**config.mk**
```make
export PLATFORM = asap7
export DESIGN_NAME = wt_frame_fifo_writer_flat
export DESIGN_NICKNAME = d
export VERILOG_FILES = /design/src/rtl/wt_frame_fifo_writer_pkg.sv /design/src/rtl/wt_frame_fifo_writer_if.sv /design/src/rtl/wt_frame_fifo_writer_buf.sv /design/src/rtl/wt_frame_fifo_writer.sv /design/src/flat_wrapper.sv
export SDC_FILE = /design/constraint.sdc
export NUM_CORES = 1
export LEC_CHECK = 0
export BUFFER_PORTS_ARGS = -buffer_cell BUFx2_ASAP7_75t_R
export CORE_MARGIN = 1
export CORE_UTILIZATION = 50
export CORNER = BC
export CTS_CLUSTER_DIAMETER = 40
export CTS_CLUSTER_SIZE = 30
export DETAILED_ROUTE_END_ITERATION = 16
export MAX_ROUTING_LAYER = M5
export PLACE_DENSITY_LB_ADDON = 0.3
export SKIP_CTS_REPAIR_TIMING = 1
export SLEW_MARGIN = 30
export SYNTH_ARGS = -nofsm -noshare
export SYNTH_HDL_FRONTEND = slang
export SYNTH_SLANG_ARGS = --single-unit
```
**constraint.sdc**
```tcl
# times in ps, capacitances in fF
create_clock -name clk -period 260 [get_ports clk]
set_input_delay 13 -clock clk [delete_from_list [all_inputs] [get_ports clk]]
set_output_delay 13 -clock clk [all_outputs]
set_load 0.5 [all_outputs]
```
**src/rtl/wt_frame_fifo_writer_pkg.sv**
```systemverilog
`default_nettype none
// ============================================================================
// Module   : wt_frame_fifo_writer_pkg
// Brief    : Shared widths, turbine count and FSM encoding for the frame writer.
// Revision : 1.0 - initial release
// ============================================================================
package wt_frame_fifo_writer_pkg;

    localparam int c_DATA_W          = 64;
    localparam int c_N_WIND_TURBINE  = 8;
    localparam int c_DEPTH           = 16;
    localparam int c_AW              = 4;

    typedef enum logic [1:0] {
        ST_IDLE    = 2'd0,
        ST_COLLECT = 2'd1,
        ST_DRAIN   = 2'd2,
        ST_DONE    = 2'd3
    } state_t;

endpackage
`default_nettype wire

```
**src/rtl/wt_frame_fifo_writer_if.sv**
```systemverilog
`default_nettype none
// ============================================================================
// Module   : wt_frame_fifo_writer_if
// Brief    : Upstream handshake, FIFO write side and status of the frame writer.
// Revision : 1.0 - initial release
// ============================================================================
interface wt_frame_fifo_writer_if
    import wt_frame_fifo_writer_pkg::*;
#(
    parameter int DATA_W = c_DATA_W
);
    logic              frame_start;
    logic              din_valid;
    logic [DATA_W-1:0] din;
    logic              din_ready;
    logic              wr_en;
    logic [DATA_W-1:0] wr_data;
    logic              frame_done;
    logic              busy;
    logic              err;

    modport slave (
        input  frame_start, din_valid, din,
        output din_ready, wr_en, wr_data, frame_done, busy, err
    );

    modport master (
        output frame_start, din_valid, din,
        input  din_ready, wr_en, wr_data, frame_done, busy, err
    );
endinterface
`default_nettype wire

```
**src/rtl/wt_frame_fifo_writer_buf.sv**
```systemverilog
`default_nettype none
// ============================================================================
// Module   : wt_frame_buf
// Brief    : Simple dual-port frame RAM, synchronous write and registered read.
// Revision : 1.0 - initial release
// ============================================================================
module wt_frame_buf #(
    parameter int DATA_W = 64,
    parameter int DEPTH  = 16,
    parameter int AW     = 4
) (
    input  wire logic              clk,
    input  wire logic              we_i,
    input  wire logic [AW-1:0]     waddr_i,
    input  wire logic [DATA_W-1:0] wdata_i,
    input  wire logic              re_i,
    input  wire logic [AW-1:0]     raddr_i,
    output logic      [DATA_W-1:0] rdata_o
);

    logic [DATA_W-1:0] mem_q [DEPTH];
    logic [DATA_W-1:0] rdata_q;

    always_ff @(posedge clk) begin
        if (we_i) begin
            mem_q[waddr_i] <= wdata_i;
        end
        if (re_i) begin
            rdata_q <= mem_q[raddr_i];
        end
    end

    assign rdata_o = rdata_q;

endmodule
`default_nettype wire

```
**src/rtl/wt_frame_fifo_writer.sv**
```systemverilog
`default_nettype none
// ============================================================================
// Module   : wt_frame_fifo_writer
// Brief    : Collects one word per turbine, then replays the frame as a
//            contiguous FIFO write burst followed by a frame_done pulse.
// Revision : 1.0 - initial release
// ============================================================================
module wt_frame_fifo_writer
    import wt_frame_fifo_writer_pkg::*;
#(
    parameter int DATA_W = c_DATA_W,
    parameter int N_WT   = c_N_WIND_TURBINE,
    parameter int DEPTH  = c_DEPTH,
    parameter int AW     = c_AW
) (
    input  wire logic              clk,
    input  wire logic              rst,
    input  wire logic              rst_user,
    wt_frame_fifo_writer_if.slave  bus
);

    // One extra bit so a counter can hold N_WT == DEPTH.
    localparam int           c_CW   = AW + 1;
    localparam logic [c_CW-1:0] c_LAST = c_CW'(N_WT - 1);
    localparam logic [c_CW-1:0] c_ONE  = c_CW'(1);

    state_t            state_q, state_d;
    logic [c_CW-1:0]   wr_cnt_q, wr_cnt_d;
    logic [c_CW-1:0]   rd_cnt_q, rd_cnt_d;
    logic              din_ready_q, din_ready_d;
    logic              rd_vld_q, rd_vld_d;
    logic              wr_en_q, wr_en_d;
    logic [DATA_W-1:0] wr_data_q, wr_data_d;
    logic              frame_done_q, frame_done_d;
    logic              busy_q, busy_d;
    logic              err_q, err_d;

    logic              w_accept;
    logic              w_rd_issue;
    logic [DATA_W-1:0] w_buf_rdata;

    assign w_accept   = (state_q == ST_COLLECT) && din_ready_q && bus.din_valid && !rst_user;
    assign w_rd_issue = (state_q == ST_DRAIN) && !rst_user;

    wt_frame_buf #(
        .DATA_W (DATA_W),
        .DEPTH  (DEPTH),
        .AW     (AW)
    ) u_buf (
        .clk     (clk),
        .we_i    (w_accept),
        .waddr_i (wr_cnt_q[AW-1:0]),
        .wdata_i (bus.din),
        .re_i    (w_rd_issue),
        .raddr_i (rd_cnt_q[AW-1:0]),
        .rdata_o (w_buf_rdata)
    );

    always_comb begin
        state_d      = state_q;
        wr_cnt_d     = wr_cnt_q;
        rd_cnt_d     = rd_cnt_q;
        err_d        = err_q;
        frame_done_d = 1'b0;

        if (rst_user) begin
            state_d  = ST_IDLE;
            wr_cnt_d = '0;
            rd_cnt_d = '0;
        end else begin
            if (bus.frame_start && (state_q != ST_IDLE)) begin
                err_d = 1'b1;
            end
            case (state_q)
                ST_IDLE: begin
                    if (bus.frame_start) begin
                        state_d  = ST_COLLECT;
                        wr_cnt_d = '0;
                    end
                end
                ST_COLLECT: begin
                    if (w_accept) begin
                        wr_cnt_d = wr_cnt_q + c_ONE;
                        if (wr_cnt_q == c_LAST) begin
                            state_d  = ST_DRAIN;
                            rd_cnt_d = '0;
                        end
                    end
                end
                ST_DRAIN: begin
                    rd_cnt_d = rd_cnt_q + c_ONE;
                    if (rd_cnt_q == c_LAST) begin
                        state_d = ST_DONE;
                    end
                end
                ST_DONE: begin
                    // Hold here until the read pipeline has emptied so that
                    // frame_done lands right after the last FIFO write.
                    if (frame_done_q) begin
                        state_d = ST_IDLE;
                    end else if (!rd_vld_q) begin
                        frame_done_d = 1'b1;
                    end
                end
                default: begin
                    state_d = ST_IDLE;
                end
            endcase
        end

        din_ready_d = (state_d == ST_COLLECT);
        busy_d      = (state_d != ST_IDLE);
        rd_vld_d    = w_rd_issue;
        wr_en_d     = rd_vld_q && !rst_user;
        wr_data_d   = wr_en_d ? w_buf_rdata : wr_data_q;
    end

    always_ff @(posedge clk) begin
        if (rst) begin
            state_q      <= ST_IDLE;
            wr_cnt_q     <= '0;
            rd_cnt_q     <= '0;
            din_ready_q  <= 1'b0;
            rd_vld_q     <= 1'b0;
            wr_en_q      <= 1'b0;
            wr_data_q    <= '0;
            frame_done_q <= 1'b0;
            busy_q       <= 1'b0;
            err_q        <= 1'b0;
        end else begin
            state_q      <= state_d;
            wr_cnt_q     <= wr_cnt_d;
            rd_cnt_q     <= rd_cnt_d;
            din_ready_q  <= din_ready_d;
            rd_vld_q     <= rd_vld_d;
            wr_en_q      <= wr_en_d;
            wr_data_q    <= wr_data_d;
            frame_done_q <= frame_done_d;
            busy_q       <= busy_d;
            err_q        <= err_d;
        end
    end

    assign bus.din_ready  = din_ready_q;
    assign bus.wr_en      = wr_en_q;
    assign bus.wr_data    = wr_data_q;
    assign bus.frame_done = frame_done_q;
    assign bus.busy       = busy_q;
    assign bus.err        = err_q;

endmodule
`default_nettype wire

```
**src/flat_wrapper.sv**
```systemverilog
// flat-port wrapper written by rule: the top's interface ports become plain ports
module wt_frame_fifo_writer_flat import wt_frame_fifo_writer_pkg::*;
#(
    parameter int DATA_W = c_DATA_W,
    parameter int N_WT   = c_N_WIND_TURBINE,
    parameter int DEPTH  = c_DEPTH,
    parameter int AW     = c_AW
)
  (clk, rst, rst_user, bus_frame_start, bus_din_valid, bus_din, bus_din_ready, bus_wr_en, bus_wr_data, bus_frame_done, bus_busy, bus_err);
  wt_frame_fifo_writer_if #(.DATA_W(DATA_W)) bus_i ();
  input  wire logic clk;
  input  wire logic rst;
  input  wire logic rst_user;
  input wire logic [$bits(bus_i.frame_start)-1:0] bus_frame_start;
  input wire logic [$bits(bus_i.din_valid)-1:0] bus_din_valid;
  input wire logic [$bits(bus_i.din)-1:0] bus_din;
  output wire logic [$bits(bus_i.din_ready)-1:0] bus_din_ready;
  output wire logic [$bits(bus_i.wr_en)-1:0] bus_wr_en;
  output wire logic [$bits(bus_i.wr_data)-1:0] bus_wr_data;
  output wire logic [$bits(bus_i.frame_done)-1:0] bus_frame_done;
  output wire logic [$bits(bus_i.busy)-1:0] bus_busy;
  output wire logic [$bits(bus_i.err)-1:0] bus_err;
  assign bus_i.frame_start = bus_frame_start;
  assign bus_i.din_valid = bus_din_valid;
  assign bus_i.din = bus_din;
  assign bus_din_ready = bus_i.din_ready;
  assign bus_wr_en = bus_i.wr_en;
  assign bus_wr_data = bus_i.wr_data;
  assign bus_frame_done = bus_i.frame_done;
  assign bus_busy = bus_i.busy;
  assign bus_err = bus_i.err;
  wt_frame_fifo_writer #(.DATA_W(DATA_W), .N_WT(N_WT), .DEPTH(DEPTH), .AW(AW)) u_core (.clk(clk), .rst(rst), .rst_user(rst_user), .bus(bus_i));
endmodule
```
Yosys cells after proc, flatten, opt, wreduce, memory -nomap -nowiden
Memory sizes are Yosys's and may differ from the RTL's. A register that Yosys moved wholly into a read port is not among the register bits.
Cells that the tools add are included.
{"block": "word_totals", "wordCells": 57, "ramBits": 1024, "memories": 1, "in_bits": 69, "out_inout_bits": 69, "reg_bits": 82}
{"block": "op_classes", "reduce_logical": 17, "n_eq_ne": 9, "n_bitwise": 2, "add_sub_neg": 2, "muxes": 16}
{"name": "u_core.u_buf.mem_q", "depth": 16, "word_bits": 64, "read_ports": 1, "rd_ports_with_merged_regs": 1, "wr": 1, "line_no": "wt_frame_fifo_writer_buf.sv:21", "text": "logic [DATA_W-1:0] mem_q [DEPTH];"}
{"cell": "5-bit two-way mux", "count": 4}
{"cell": "5-bit one-hot mux with 2 select lines", "count": 2}
{"cell": "2-bit two-way mux", "count": 6}
{"cell": "5-bit by 1-bit adder with 5-bit output (second input constant)", "count": 2}
{"cell": "5-bit by 3-bit == test with 1-bit output (second input constant)", "count": 2}
{"cell": "2-bit one-hot mux with 4 select lines", "count": 1}
{"cell": "2-bit nonzero test", "count": 4}
{"cell": "1-bit logical AND", "count": 6}
{"cell": "2-bit != test (second input constant)", "count": 3}
{"cell": "3-bit AND reduction", "count": 2}
{"cell": "2-bit by 1-bit == test with 1-bit output (second input constant)", "count": 2}
{"cell": "2-bit == test (second input constant)", "count": 2}
{"cell": "4-bit OR reduction", "count": 1}
{"cell": "1-bit two-way mux", "count": 3}
{"cell": "2-bit zero test", "count": 1}
{"cell": "1-bit inverter", "count": 2}
{"cell": "2-bit AND reduction", "count": 1}
{"cell": "2-bit OR reduction", "count": 1}
{"cell": "1-bit zero test", "count": 1}

Longest topological paths before layout
Gate-level depths: netlist of run 1.
{"block": "depth", "word_depth": 8, "depth_mapped": 9, "mapped_depth_nobuf": 5}

Modules after synthesis
From an unflattened synthesis of run 1, not the netlist that was laid out.
{"block": "unflattened", "hier_cells": 5694, "area_unflattened_um2": 735.765}
{"module": "wt_frame_buf", "instances": 1, "area_each_um2": 686.776, "cells_each": 5310, "seq_area_each_um2": 317.261}
{"module": "wt_frame_fifo_writer", "instances": 1, "area_each_um2": 48.989, "cells_each": 384, "seq_area_each_um2": 23.911}

Worst setup path after synthesis of run 1
Ideal clock, no wire load.
{"block": "synth_path", "kind": "reg2reg", "from": "reg u_core.state_q[0]", "to": "mem u_core.u_buf.mem_q[11][57]", "stages_incl_launch_ff": 10, "synth_period_minus_slack_ps": 231.1, "t_required_ps": 244.9, "arrival_ps": 216.0, "setup_ps": 15.1, "slack_ps": 28.9, "path_buffers": 4, "path_cell_list": "DFFHQNx1 BUFx6f OR2x2 OR5x1 BUFx3 OR4x1 BUFx6f BUFx6f NAND2x1 OA21x2"}
{"block": "synth_via", "elab_chain_len": 6}
{"element": "from (decl)", "line_no": "wt_frame_fifo_writer.sv:27", "text": "state_t state_q, state_d;"}
{"element": "from (signal assigned)", "line_no": "wt_frame_fifo_writer.sv:131", "text": "state_q <= state_d;"}
{"element": "2-bit by 1-bit == test with 1-bit output", "line_no": "wt_frame_fifo_writer.sv:42", "text": "assign w_accept = (state_q == ST_COLLECT) && din_ready_q && bus.din_valid && !rst_user;"}
{"element": "1-bit logical AND (3 in a row)", "line_no": "wt_frame_fifo_writer.sv:42"}
{"element": "1-bit two-way mux", "line_no": "wt_frame_fifo_writer_buf.sv:25", "text": "if (we_i) begin"}
{"element": "1-bit two-way mux (not written as such)", "line_no": "wt_frame_fifo_writer_buf.sv:26", "text": "mem_q[waddr_i] <= wdata_i;"}
{"element": "to (decl)", "line_no": "wt_frame_fifo_writer_buf.sv:21"}
No other way between the ends.

Worst setup path after layout of run 1
{"block": "layout_path", "from": "reg u_core.state_q[0]", "to": "mem u_core.u_buf.mem_q[13][43]"}
The elaborated chain is that of the path after synthesis.

==> results of run 1 <==
registers in the layout, summed over array words and instances, names as in the netlist:
name,count
u_core.bus.din_ready,1
u_core.bus.busy,1
u_core.rd_cnt_q,5
u_core.bus.err,1
u_core.u_buf.rdata_o,64
u_core.bus.wr_data,64
u_core.bus.frame_done,1
u_core.u_buf.mem_q,1024
u_core.bus.wr_en,1
u_core.wr_cnt_q,5
u_core.state_q,2
u_core.rd_vld_q,1
per-layer routing:
| layer | track usage, % | vias up | part of all wire (%) |
|---|---|---|---|
| M7 | - | - | 0 |
| M6 | - | 0 | 0 |
| M5 | 1.51 | 0 | 1.5 |
| M4 | 2.22 | 201 | 9.9 |
| M3 | 22.6 | 2586 | 47 |
| M2 | 30.5 | 27204 | 42 |
| M1 | - | 18492 | - |
cell type report:
class,instances,area [sq um],share of cell area [%]
timing repair buffer,697,65.8,8.37
sequential,1170,341,43.4
inverter,98,4.42,0.562
clock inverter,2,0.292,0.0371
tap,353,10.3,1.31
clock buffer,63,15.0,1.91
multi-input combinational,3470,349,44.4
critical path, stage by stage (launching register included):
cell and delay (ps):
DFFHQNx1_ASAP7_75t_R 39, OR2x2_ASAP7_75t_R 19, OR4x2_ASAP7_75t_R 36, OR5x2_ASAP7_75t_R 52
BUFx24_ASAP7_75t_R 27, NAND2x2_ASAP7_75t_R 23, OA21x2_ASAP7_75t_R 18
cell usage after synthesis (all sizes together), types with 55 or more instances:
master / n
AND2: 208
OAI21: 55
NOR2: 324
AO21: 644
AND3: 106
OA211: 124
OR4: 72
OA21: 703
AO221: 88
INV: 98
DFFHQN: 1170
BUF: 513
AO22: 58
AOI211: 64
NAND2: 817
through the flow:
stage	setup TNS (ps)	total power [mW]	setup slack, ps	util, %	instance area [sq um]
after floorplan	0	8.44	28.9	-	735
after global placement	0	8.57	8.01	51.2	746
after detailed placement	0	8.57	5.43	51.2	746
after CTS	0	12.2	1.92	52.2	761
after global routing	-15.5	12.5	-3.62	53.9	786
final	-0.0917	12.2	-0.0917	53.9	786
power breakdown:
part	leakage, nW	internal, mW	switching [mW]
clock network	14.9	1.61	2.20
registers	157	7.10	0.224
logic	382	0.698	0.417
worst max path at each step:
stage               slack, ps  cells past startpoint                    endpoint               from
floorplan                  29                      9  u_core.u_buf.mem_q[11][57]  u_core.state_q[0]
global placement            8                      6    u_core.u_buf.mem_q[3][0]  u_core.state_q[0]
detailed placement          5                      6   u_core.u_buf.mem_q[3][62]  u_core.state_q[0]
CTS                         2                      6   u_core.u_buf.mem_q[3][62]  u_core.state_q[0]
global route               -4                      8  u_core.u_buf.mem_q[13][62]  u_core.state_q[0]
finish                  -0.09                      6  u_core.u_buf.mem_q[13][43]  u_core.state_q[0]
kinds of logic after synthesis:
family / Yosys count
compound gates: 1907
simple gates: 1559
flops: 1170
buf+inv: 611
xor+xnor: 4
==> run metrics, run 1 <==
Pwr Density=15,600 nW/um^2; number of buffers inserted during clock tree synthesis=between 40 and 50; Port Buf Inserts=around 140; endpoint of the most critical register-to-register path=u_core.u_buf.mem_q[13][43]; worst endpoint required time=331 ps; source of the worst hold timing path=bus_din_valid; top cell type by total area after synthesis=DFFHQNx1_ASAP7_75t_R; length of routed wiring on M2=~7 mm; M4 wire len=1.63 mm; Ys Warns=1; clock period minus final worst setup slack=260 ps; fraction of layout instances using a drive strength above 1=34.8%; routed wire length=16.5 mm; antenna-violating nets left=0; worst-case reg-to-reg path depth=6; portion of the post-synthesis area used by sequential elements=46.4%; Yosys cell types=33; top-level port count=138; WHS Path Cells=7; unrepaired setup endpoints after global routing=true; wire length of the first global-routing pass=24.2 mm; placed cell count=5,466; Top FF cell, synth=DFFHQNx1_ASAP7_75t_R; Total Nets Final=5,550; count of state elements after synthesis=approximately 1,200; TritonRoute pass-1 iters=4; Final GP Congestion=0.618; number of endpoints failing setup at the final stage=1; GRT Total Usage=15.2%; post-route clock period utilization=100%; number of vias in the routed layout=48,483; run status=finished with violations; Fin. Hold Viols=0; worst endpoint data arrival time=331 ps; post-synthesis compound-gate area fraction=28.4%; Reg-to-Reg Start=u_core.state_q[0]; Core Rows=141; fin. max-slew vios=0; leakage=between 500 and 600 nW; post-synthesis instance area=between 700 and 800 sq um; Clock transition at path regs=18 ps; post-synthesis cell count=roughly 5,300; hold_ws=5.85 ps; actual slew at the worst max-slew pin=139 ps; violations in the final reports=negative setup slack; largest family of logic cells by synthesized area=compound AO/OA/AOI/OAI gates; number of global-route vias before repair=41,494; vias per inst=a little over 8; residual DRC count=0; headroom to the max-slew limit=between 50% and 60%; Skew-Pair Late Insertion Delay=86 ps; WL/cell=2.82 microns; largest net degree at the start of global routing=77; area fraction in and, or, nand and nor cells after synthesis=a little under a fifth; endpoint with the worst hold slack=u_core.wr_cnt_q[0]; die footprint=1630 sq um; fin worst setup slack=-0.0917 ps; Worst Setup End Kind=register; final non-filler cell total=5,853; CTS tree=done; CTS sink cnt=1,170; largest cells by area after synthesis=DFFHQNx1_ASAP7_75t_R (46%), OA21x2_ASAP7_75t_R (9.8%), NAND2x1_ASAP7_75t_R (9.7%), AO21x1_ASAP7_75t_R (7.7%), BUFx2_ASAP7_75t_R (3.9%); root cell of the clock tree=BUFx8_ASAP7_75t_R; P&R area growth vs syn=6.97%; CTS H-tree depth=2; Highest Clock Rate=between 3 and 4 GHz; Die H=around 40 microns; Final Skew=13.4 ps; total of max-cap violations=0; fraction of the mapped netlist area in adder cells=0%; area share of the leading cell type in the synthesized netlist=46.4%; category of the critical setup timing path=register to register; CP Max Fanout=31; Worst Setup Start Kind=register; remaining global-route overflow=0; starting density of the core=50.4%; classification of the worst-slack hold path=input pin to register; placed wire-length estimate=10.3 mm; commonest cells after routing, fill and taps aside=DFFHQNx1_ASAP7_75t_R (1,167), NAND2x1_ASAP7_75t_R (811), OA21x2_ASAP7_75t_R (703); share of the synthesized netlist area taken by xor and xnor gates=0.0893%; width of the die=40.3 microns; core box area=1460 sq um; CTS Buffer Depth=3; most frequent standard cell in the layout excluding fill and tap cells=DFFHQNx1_ASAP7_75t_R; average footprint of a synthesized cell=around 0.14 sq um; slack of the worst reg-to-reg path=-0.09 ps; maximum vdd ir drop=0.00844 V; fillers=7,109; total inserted antenna cells=0; Synthesized Nets=5,320; detailed-routed wire length on M3=a little under 8 mm; DRC marker count from the first detailed-route iteration=1,060; async set-reset flop share out of synthesis=0%
Note: power is estimated with default switching activity, not from simulation.
==> run 2: changes to the inputs <==
Settings changed: REMOVE_ABC_BUFFERS set to 1.
==> run 2 against run 1 <==
Compared with the run above: the flow still finishes with violations (negative setup slack); power fell by 0.29%; global-route usage rose by 0.16 points; register-to-register slack barely moved; clock power barely moved; combinational power barely moved; hold slack got worse by 1.8 ps; critical path type unchanged; cell count rose by 0.26%; critical path depth did not move; flip-flop and latch count did not move; highest routed layer unchanged; via count rose by 0.27%.
==> run metrics, run 2 (synthesized netlist as in run 1, its figures left out) <==
placed wire-length estimate=10.5 mm (+1.3%); leakage=554 nW (about the same); post-route clock period utilization=100% (+0.24 points); CTS sink cnt=1,170 (unchanged); count of buffering cells on the critical path with inverters included=1 (unchanged); Highest Clock Rate=3.84 GHz (-0.24%); Skew-Pair Late Insertion Delay=82 ps (-4 ps); remaining global-route overflow=0 (unchanged); total of max-cap violations=0 (unchanged); classification of the worst-slack hold path=input pin to register; fillers=7,086 (-0.32%); wire length of the first global-routing pass=24.5 mm (+1.1%); core box area=1460 sq um (unchanged); Clock transition at path regs=18 ps (about the same); die footprint=1630 sq um (unchanged); length of routed wiring on M2=6.78 mm (-1.9%); Worst Setup Start Kind=register; CTS Buffer Depth=3 (unchanged); CP Max Fanout=44 (+42%); Sum Neg Setup Slack=-1.17 ps (-1.08 ps); worst endpoint data arrival time=329 ps (-2 ps); headroom to the max-slew limit=57.5% (+0.83 points); final non-filler cell total=5,868 (+0.26%); violations in the final reports=negative setup slack; worst path cell trace=OR2x2 -> OR4x2 -> OR5x2 -> BUFx6f -> NAND2x1 -> OA21x2; placed cell count=5,485 (+0.35%); Largest register FFs=1,024 (unchanged); detailed-routed wire length on M3=8.07 mm (+4.8%); run status=finished with violations; number of buffers inserted during clock tree synthesis=44 (unchanged); residual DRC count=0 (unchanged); Final Skew=10.6 ps (-2.86 ps); multi-input logic area=348 sq um (-0.25%); M4 wire len=1.42 mm (-13%); Core Rows=141 (unchanged); total inserted antenna cells=0 (unchanged); DRC marker count from the first detailed-route iteration=1,091 (+2.9%); routed wire length=16.5 mm (about the same); maximum vdd ir drop=0.0141 V (+68%); width of the die=40.3 microns (unchanged); top register by number of flip-flops=u_core.u_buf.mem_q; design area=787 sq um (about the same); Final GP Congestion=0.614 (-0.61%); number of endpoints failing setup at the final stage=3 (+2); setup slack after placement=4.72 ps (-0.701 ps); fin. max-slew vios=0 (unchanged); Total Nets Final=5,573 (+0.41%); fin worst setup slack=-0.714 ps (-0.622 ps); GRT Total Usage=15.3% (+0.16 points); Top Family by Delay on Critical Path=simple AND/OR/NAND/NOR gates; Die H=40.3 microns (unchanged); Port Buf Inserts=137 (unchanged); starting density of the core=50.4% (unchanged); P&R area growth vs syn=7.05% (about the same); fraction of layout instances using a drive strength above 1=34.7% (-0.058 points); actual slew at the worst max-slew pin=136 ps (-2.65 ps); vias per inst=8.28 (about the same); share of the core filled with cells=54.0% (about the same); CTS H-tree depth=2 (unchanged); unrepaired setup endpoints after global routing=false; Sequential cell area=341 sq um (unchanged); worst endpoint required time=328 ps (-3 ps); most frequent standard cell in the layout excluding fill and tap cells=DFFHQNx1_ASAP7_75t_R; WL/cell=2.81 microns (-0.17%); antenna-violating nets left=0 (unchanged); CTS tree=done; Fin. Hold Viols=0 (unchanged); top-level port count=138 (unchanged); longest individual stage delay on the worst path=45 ps (-7 ps); number of global-route vias before repair=41,801 (+0.74%); largest net degree at the start of global routing=68 (-12%); commonest cells after routing, fill and taps aside=DFFHQNx1_ASAP7_75t_R (1,167), NAND2x1_ASAP7_75t_R (817), OA21x2_ASAP7_75t_R (703); Pwr Density=15,500 nW/um^2 (-0.36%); Power, Total=12.2 mW (-0.29%); post-place instance area=748 sq um (+0.23%); hold_ws=4.06 ps (-1.79 ps); clock period minus final worst setup slack=261 ps (+0.622 ps); standard cell with the maximum stage delay on the critical path=OR5x2_ASAP7_75t_R; slack of the worst reg-to-reg path=-0.7 ps (about the same); number of vias in the routed layout=48,614 (+0.27%); category of the critical setup timing path=register to register; root cell of the clock tree=BUFx8_ASAP7_75t_R; TritonRoute pass-1 iters=4 (unchanged); Worst Setup End Kind=register
-- run 2: area by class of cell --
type | count | share of cell area [%]
Multi-Input combinational cell | 3470 | 44.3
Sequential cell | 1170 | 43.4
Timing Repair Buffer | 720 | 8.57
Clock buffer | 56 | 1.88
Tap cell | 353 | 1.31
Inverter | 98 | 0.562
Clock inverter | 1 | 0.0482
-- run 2: power breakdown --
group / internal, mW / switching [mW]
Combinational: 0.692 / 0.417
Clock: 1.60 / 2.18
Sequential: 7.10 / 0.219
Total: 9.39 / 2.82
-- run 2: layer usage --
layer / vias to the layer above / part of all wire (%) / track usage [%]
M3: 2455 / 49 / 24.0
M6: 0 / 0 / -
M1: 18529 / - / -
M5: 0 / 1.4 / 1.45
M4: 181 / 8.6 / 1.75
M7: - / 0 / -
M2: 27449 / 41 / 30.0
-- run 2: final timing paths --
kind	start	end	cells after the start
max	u_core.state_q[0]	u_core.u_buf.mem_q[13][22]	6
min	bus_din[27]	u_core.u_buf.mem_q[6][27]	5
max reg2reg	u_core.state_q[0]	u_core.u_buf.mem_q[13][22]	6
min reg2reg	u_core.u_buf.mem_q[12][32]	u_core.u_buf.mem_q[12][32]	1
-- run 2: worst min-delay path, cell delays in order --
cell and delay, ps:
BUFx2_ASAP7_75t_R 10, BUFx2_ASAP7_75t_R 12, BUFx2_ASAP7_75t_R 13, BUFx2_ASAP7_75t_R 22, AO21x1_ASAP7_75t_R 22
